==> config.mk <==
export PLATFORM = asap7
export DESIGN_NAME = mem_dump_serializer
export DESIGN_NICKNAME = d
export VERILOG_FILES = /design/src/rtl/mem_dump_serializer.sv
export SDC_FILE = /design/constraint.sdc
export NUM_CORES = 1
export LEC_CHECK = 0
export ABC_AREA = 1
export ABC_CLOCK_PERIOD_IN_PS = 350
export BUFFER_PORTS_ARGS = -buffer_cell BUFx2_ASAP7_75t_R
export CAP_MARGIN = 15
export CORE_MARGIN = 2.5
export CORE_UTILIZATION = 50
export CORNER = BC
export CTS_BUF_LIST = BUFx16f_ASAP7_75t_R
export DETAILED_ROUTE_END_ITERATION = 16
export PLACE_DENSITY = 0.71
export SLEW_MARGIN = 5
export SYNTH_ARGS = -nofsm -noshare
export SYNTH_HDL_FRONTEND = slang
export SYNTH_SLANG_ARGS = --single-unit
==> constraint.sdc <==
# times in ps, capacitances in fF
create_clock -name clk -period 350 [get_ports clk]
set_input_delay 52.5 -clock clk [delete_from_list [all_inputs] [get_ports clk]]
set_output_delay 52.5 -clock clk [all_outputs]
set_load 1 [all_outputs]
==> src/rtl/mem_dump_serializer.sv <==
// rtl/mem_dump_serializer.sv - reads consecutive SRAM words and shifts each out as a UART-style frame
module mem_dump_serializer #(
  parameter int ADDR_W   = 8,
  parameter int DATA_W   = 16,
  parameter int BAUD_DIV = 4
) (
  input  logic              clk,
  input  logic              reset,
  input  logic              start,
  input  logic [ADDR_W-1:0] start_addr,
  input  logic [ADDR_W:0]   word_count,
  output logic              busy,
  output logic              done,
  output logic              mem_cen,
  output logic              mem_gwen,
  output logic [7:0]        mem_wen,
  output logic [ADDR_W-1:0] mem_addr,
  input  logic [DATA_W-1:0] mem_q,
  output logic              ser_out
);

  // Frame is start bit, DATA_W data bits, stop bit: bit positions 0..DATA_W+1
  localparam int BIT_W = $clog2(DATA_W + 2);
  localparam int IDX_W = $clog2(DATA_W);
  localparam logic [BIT_W-1:0] LAST_BIT  = BIT_W'(DATA_W + 1);
  localparam logic [7:0]       BAUD_LAST = 8'(BAUD_DIV - 1);

  typedef enum logic [2:0] {
    IDLE = 3'd0,
    REQ  = 3'd1,
    CAPT = 3'd2,
    SEND = 3'd3,
    FIN  = 3'd4
  } state_t;

  state_t              state, state_n;
  logic [ADDR_W-1:0]   addr, addr_n;
  logic [ADDR_W:0]     remaining, rem_n;
  logic [DATA_W-1:0]   shreg, shreg_n;
  logic [BIT_W-1:0]    bit_cnt, bit_n;
  logic [7:0]          baud_cnt, baud_n;
  logic [IDX_W-1:0]    sidx;
  logic                ser_n;

  // The dump path only ever reads the SRAM pair
  assign mem_gwen = 1'b1;
  assign mem_wen  = 8'hFF;

  // Next-state and datapath updates; the serial level is derived from the next state so ser_out is registered
  always_comb begin
    state_n = state;
    addr_n  = addr;
    rem_n   = remaining;
    shreg_n = shreg;
    bit_n   = bit_cnt;
    baud_n  = baud_cnt;
    sidx    = '0;
    ser_n   = 1'b1;
    case (state)
      IDLE: begin
        if (start) begin
          addr_n  = start_addr;
          rem_n   = word_count;
          state_n = (word_count == '0) ? FIN : REQ;
        end
      end
      REQ: state_n = CAPT;
      CAPT: begin
        shreg_n = mem_q;
        addr_n  = addr + 1'b1;
        rem_n   = remaining - 1'b1;
        bit_n   = '0;
        baud_n  = '0;
        state_n = SEND;
      end
      SEND: begin
        if (baud_cnt == BAUD_LAST) begin
          baud_n = '0;
          if (bit_cnt == LAST_BIT) begin
            state_n = (remaining != '0) ? REQ : FIN;
          end else begin
            bit_n = bit_cnt + 1'b1;
          end
        end else begin
          baud_n = baud_cnt + 8'd1;
        end
      end
      FIN: state_n = IDLE;
      default: state_n = IDLE;
    endcase

    if (state_n == SEND) begin
      sidx = IDX_W'(bit_n - 1'b1);
      if (bit_n == '0) begin
        ser_n = 1'b0;
      end else if (bit_n != LAST_BIT) begin
        ser_n = shreg_n[sidx];
      end
    end
  end

  // State, datapath and registered outputs; reset aborts a dump without pulsing done
  always_ff @(posedge clk) begin
    if (!reset) begin
      state     <= IDLE;
      addr      <= '0;
      remaining <= '0;
      shreg     <= '0;
      bit_cnt   <= '0;
      baud_cnt  <= '0;
      busy      <= 1'b0;
      done      <= 1'b0;
      mem_cen   <= 1'b1;
      mem_addr  <= '0;
      ser_out   <= 1'b1;
    end else begin
      state     <= state_n;
      addr      <= addr_n;
      remaining <= rem_n;
      shreg     <= shreg_n;
      bit_cnt   <= bit_n;
      baud_cnt  <= baud_n;
      busy      <= (state_n == REQ) || (state_n == CAPT) || (state_n == SEND);
      done      <= (state_n == FIN);
      mem_cen   <= (state_n != REQ);
      if (state_n == REQ) begin
        mem_addr <= addr_n;
      end
      ser_out   <= ser_n;
    end
  end

endmodule
==> results of run 1 <==
## sequential cells by signal (all words and copies together), names as in the netlist
register,cells
addr,8
baud_cnt,8
bit_cnt,5
busy,1
done,1
mem_addr,8
mem_cen,1
remaining,9
ser_out,1
shreg,16
state,2
## layer usage
layer	wire length [um]	vias up	part of all wire [%]	GRT usage, %
M7	0	-	0	0
M2	380	1835	38	11.4
M4	123	37	12	3.36
M5	40	0	4.0	1.86
M3	463	172	46	10.2
M6	0	0	0	0
M1	-	1503	-	-
## power breakdown
part | internal [uW] | leakage, uW | switching [uW]
registers | 299 | 0.00974 | 13.1
clock network | 264 | 0.00346 | 129
logic | 81.0 | 0.0242 | 113
total | 644 | 0.0374 | 255
## metrics by stage
stage                     utilization, %  setup slack (ps)  power (uW)  instance area (um2)
after floorplan                        -              90.2         485                 52.7
after global placement              55.9              61.0         511                 56.7
after global routing                59.4              33.1         922                 60.2
final                               59.4              49.9         899                 60.2
after detailed placement            55.9              51.8         513                 56.7
after CTS                           59.4              51.4         903                 60.2
## worst paths after layout
path / end / slack, ps / cells after the start
max: ser_out / 50 / 13
min: shreg[10] / 42 / 4
max reg2reg: ser_out / 50 / 13
min reg2reg: mem_addr[6] / 44 / 3
## worst max-delay path: cells and delay by family (launching register included)
family | cells | cell delay, ps
AO/OA/AOI/OAI | 4 | 72
buffers and inverters | 2 | 28
flip-flops | 1 | 46
AND/OR/NAND/NOR | 7 | 138
## synthesized netlist by cell type (2+ instances only)
master,instances
XOR2x2,10
DFFHQNx1,60
BUFx3,2
AO32x1,4
AND3x1,13
BUFx2,25
NOR3x1,3
AND2x2,19
NAND2x2,4
OAI22x1,7
OR4x1,4
AO21x1,26
NAND3x1,4
AOI21x1,23
AOI22x1,2
OR2x2,2
INVx3,2
NOR2x1,66
OAI21x1,19
OA211x2,10
INVx1,58
INVx2,5
OA21x2,19
AO22x1,2
NOR2x2,3
AO221x1,6
NAND2x1,39
## cell type report
| type | count | area (um2) | area share, % |
|---|---|---|---|
| Clock buffer | 10 | 3.21 | 5.32 |
| Clock inverter | 6 | 0.350 | 0.581 |
| Inverter | 65 | 2.97 | 4.94 |
| Multi-Input combinational cell | 288 | 29.8 | 49.5 |
| Sequential cell | 60 | 17.5 | 29.0 |
| Tap cell | 74 | 2.16 | 3.58 |
| Tie cell | 9 | 0.394 | 0.653 |
| Timing Repair Buffer | 52 | 3.86 | 6.41 |
## cells by family (layout without fill, tap and decap cells)
logic type             count (synthesis)  in the layout  synth area share (%)
XOR/XNOR                              10             10                  3.07
AND/OR/NAND/NOR                      160            160                  28.7
AO/OA/AOI/OAI                        118            118                  25.2
other                                  1              9                0.0836
flip-flops                            60             60                  33.4
buffers and inverters                 92            133                  9.50
==> results.sh, run 1 <==
export IMPL_status="finished clean"
export IMPL_worst_path_largest_cell_delay_ps=46
export IMPL_num_fill_cells=555
export IMPL_drt_iter0_drc=112
export IMPL_cp_common_cell="NAND2x1"
export IMPL_max_freq_ghz=3.33
export IMPL_clock_latency_ps=37
export IMPL_start_util_pct=51.6
export IMPL_path_cells="INVx3 -> NOR2x2 -> NAND2x1 -> AOI21x1 -> AOI21x1 -> INVx2 -> NAND2x1 -> NAND2x1 -> NOR2x1 -> NOR3x1 -> OAI21x1 -> OAI21x1 -> NAND2x2"
export IMPL_clock_skew_ps=2.84
export IMPL_worstPathMaxFanout=12
export IMPL_postSynthAreaPerCell_um2=0.119
export IMPL_ant_nets=0
export IMPL_maxCapViolations=0
export IMPL_clk_path_buf_depth=2
export IMPL_setup_viol=0
export IMPL_syn_area_um2=52.3
export IMPL_cts_tree="done"
export IMPL_ctsHoldBuffers=0
export IMPL_synthTopCellsByArea="DFFHQNx1 33%, NOR2x1 11%, NAND2x1 6.5%"
export IMPL_grt_setup_unrepaired="no"
export IMPL_h_tree_depth=3
export IMPL_die_w_um=15.2
export IMPL_final_cells=564
export IMPL_finalSetupTns_ps=0
export IMPL_layout_common_cells="66 x NOR2x1, 60 x DFFHQNx1, 59 x INVx1, 47 x BUFx2, 39 x NAND2x1"
export IMPL_core_area_um2=101
export IMPL_min_period_over_period_pct=85.8
export IMPL_ys_ff_latch=60
export IMPL_final_common_cell="NOR2x1"
export IMPL_yosysTopAreaCellShare_pct=33.4
export IMPL_path_class="flop to flop"
export IMPL_clock_sinks=60
export IMPL_io_pins=57
export IMPL_cp_slowest_cell="DFFHQNx1"
export IMPL_r2r_start="done"
export IMPL_slew_limit_headroom_pct=64.0
export IMPL_post_cts_resized=0
export IMPL_drive_gt1_share_pct=29.0
export IMPL_yosysWarningCount=1
export IMPL_route_detailed_drc=0
export IMPL_dominantRegCellSynth="DFFHQNx1"
export IMPL_tightest_slew_ps=115
export IMPL_hold_path_class="input pin to flop"
export IMPL_routedWlPerCell_um=1.79
export IMPL_yosys_cell_types_count=31
export IMPL_crit_path_start="done"
export IMPL_vias_per_cell=6.29
export IMPL_rows=37
export IMPL_yosysTopAreaCell="DFFHQNx1"
export IMPL_startpoint_type="flop"
export IMPL_min_from="mem_q[10]"
export IMPL_first_pass_iters=4
export IMPL_io_buffers=47
export IMPL_synth_seq_area_share_pct=33.4
export IMPL_clock_root_buffer="BUFx16f"
export IMPL_synthCells=441
export IMPL_n_antenna_cell=0
export IMPL_dp_cells=548
export IMPL_cp_arrival_ps=324
export IMPL_p_leak_uw=0.0374
export IMPL_grt_total_usage_pct=5.46
export IMPL_finalHoldViolCount=0
export IMPL_finalWorstPathRequiredPeriod_ps=300
export IMPL_synthArstFlopShare_pct=0
export IMPL_end_kind="flop"
export IMPL_grt_pass1_wl_um=1640
export IMPL_dieArea_um2=232
export IMPL_globalplace_congestion=0.561
export IMPL_irDropWorstVdd_mv=4.94
export IMPL_cts_setup_buffers=0
export IMPL_wirelength_um=1010
export IMPL_grt_pass1_vias=3356
export IMPL_p_per_area_mw_per_mm2=14900
export IMPL_layout_nets=521
export IMPL_overflow=0
export IMPL_cts_buffers=9
export IMPL_num_vias=3547
export IMPL_grt_max_degree=33
export IMPL_chipHeight_um=15.2
export IMPL_drv_slew=0
export IMPL_syn2layout_area_growth_pct=15.2
export IMPL_critical_path_required_ps=374
export IMPL_hold_ws_ps=41.5
export IMPL_dp_hpwl_um=784
export IMPL_path_clk_slew_ps=8
(Power assumes the default switching activity.)
==> run 2: changes to the inputs <==
BUFFER_PORTS_ARGS = not set   (was -buffer_cell BUFx2_ASAP7_75t_R)
CELL_PAD_IN_SITES_DETAIL_PLACEMENT = 1   (was not set)
CELL_PAD_IN_SITES_GLOBAL_PLACEMENT = 1   (was not set)
CORE_UTILIZATION = 49   (was 50)
DONT_BUFFER_PORTS = 1   (was not set)
PLACE_DENSITY = 0.8   (was 0.71)
==> run 2 against run 1 <==
  * Setup slack gained 0.13 ps
  * Sequential share of layout area grew 1.9 points
  * Sequential cell count is the same
  * Clock power shrank 6.1%
  * Critical path depth is the same
  * Critical endpoint unchanged
  * Largest cell class unchanged
  * Largest power group unchanged
  * Highest routed layer unchanged
==> results.sh, run 2 (synthesized netlist as in run 1, its figures left out) <==
export IMPL_clock_root_buffer="BUFx16f"
export IMPL_drv_slew=0
export IMPL_rows=37
export IMPL_core_area_um2=102
export IMPL_r2r_start="done"
export IMPL_critical_path_required_ps=374
export IMPL_setup_worst_path_end="ser_out"
export IMPL_clock_sinks=60
export IMPL_worstRegToRegCells=13
export IMPL_h_tree_depth=3
export IMPL_cts_buffers=9
export IMPL_max_freq_ghz=3.33
export IMPL_chipHeight_um=15.3
export IMPL_setup_viol=0
export IMPL_p_leak_uw=0.0349
export IMPL_path_class="flop to flop"
export IMPL_grt_pass1_vias=3326
export IMPL_overflow=0
export IMPL_syn2layout_area_growth_pct=8.11
export IMPL_finalWorstPathRequiredPeriod_ps=300
export IMPL_routedWlPerCell_um=2.09
export IMPL_fin_area_um2=56.6
export IMPL_status="finished clean"
export IMPL_cts_tree="done"
export IMPL_drive_gt1_share_pct=21.5
export IMPL_clock_skew_ps=3.93
export IMPL_cts_setup_buffers=0
export IMPL_ant_nets=0
export IMPL_globalplace_congestion=0.525
export IMPL_vias_per_cell=6.72
export IMPL_start_util_pct=51.0
export IMPL_clock_latency_ps=38
export IMPL_grt_max_degree=33
export IMPL_layout_nets=473
export IMPL_dieArea_um2=235
export IMPL_finalHoldViolCount=0
export IMPL_hold_path_class="input pin to flop"
export IMPL_slew_limit_headroom_pct=63.3
export IMPL_post_cts_resized=0
export IMPL_dpl_cell_area_um2=53.2
export IMPL_path_clk_slew_ps=8
export IMPL_tightest_slew_ps=117
export IMPL_dp_cells=500
export IMPL_largest_reg_flops=16
export IMPL_io_buffers=0
export IMPL_first_pass_iters=4
export IMPL_reg_top3="shreg x16, remaining x9"
export IMPL_min_period_over_period_pct=85.7
export IMPL_clk_path_buf_depth=2
export IMPL_regMostFlops="shreg"
export IMPL_final_cells=516
export IMPL_die_w_um=15.3
export IMPL_p_per_area_mw_per_mm2=15200
export IMPL_ff2ff_setup_slack_ps=50
export IMPL_n_antenna_cell=0
export IMPL_wirelength_um=1080
export IMPL_irDropWorstVdd_mv=4.22
export IMPL_grt_total_usage_pct=5.64
export IMPL_cp_arrival_ps=324
export IMPL_io_pins=57
export IMPL_route_detailed_drc=0
export IMPL_finalSetupTns_ps=0
export IMPL_startpoint_type="flop"
export IMPL_worstPathMaxFanout=12
export IMPL_grt_setup_unrepaired="no"
export IMPL_drt_iter0_drc=62
export IMPL_final_common_cell="NOR2x1"
export IMPL_ctsHoldBuffers=0
export IMPL_grt_pass1_wl_um=1670
export IMPL_timing_rr_end="ser_out"
export IMPL_num_vias=3469
export IMPL_end_kind="flop"
export IMPL_crit_path_start="done"
export IMPL_layout_common_cells="66 x NOR2x1, 60 x DFFHQNx1, 58 x INVx1, 39 x NAND2x1, 26 x AO21x1"
export IMPL_maxCapViolations=0
export IMPL_dp_hpwl_um=849
run 2: layout make-up:
type | instances | area (um2)
tap | 74 | 2.16
tie | 9 | 0.394
multi-input combinational | 288 | 29.8
inverter | 65 | 2.97
clock inverter | 7 | 0.437
sequential | 60 | 17.5
fill | 739 | 45.9
timing repair buffer | 4 | 0.408
clock buffer | 9 | 2.89
run 2: through the flow:
stage | util (%) | hold slack [ps] | total power, uW | setup WS [ps]
3_5_place_dp | 51.9 | 44.5 | 496 | 51.5
6_report | 55.2 | 12.3 | 858 | 50.0
4_1_cts | 55.2 | 11.8 | 863 | 51.2
5_1_grt | 55.2 | 10.5 | 881 | 34.1
2_1_floorplan | - | 43.0 | 485 | 90.2
3_3_place_gp | 51.9 | 44.3 | 493 | 52.9
run 2: worst min-delay path by stage:
stage	startpoint	endpoint	slack, ps	cells past startpoint
after floorplan	remaining[1]	remaining[1]	43	2
after global placement	remaining[1]	remaining[1]	44	2
after detailed placement	remaining[1]	remaining[1]	45	2
after CTS	reset	mem_cen	12	1
after global routing	reset	mem_cen	11	1
final	reset	mem_cen	12	1
run 2: report_power, final:
group	internal [uW]	total [uW]	switching (uW)
combinational	70.0	177	107
clock	240	368	128
sequential	299	312	13.2
total	609	858	249
run 2: layer usage:
layer	wire length (um)	GRT usage [%]	vias to the layer above
M7	0	0	-
M6	0	0	0
M5	61	2.66	0
M4	122	3.72	50
M3	481	10.3	142
M2	415	11.1	1870
M1	-	-	1407
run 2: worst max-delay path, stage by stage, from the launching register on:
cell and delay, ps:
DFFHQNx1 46, INVx3 14, NOR2x2 24, NAND2x1 46, AOI21x1 16, AOI21x1 30
INVx1 12, NAND2x1 19, NAND2x1 19, NOR2x1 13, NOR3x1 11, OAI21x1 12
OAI21x1 11, NAND2x2 8
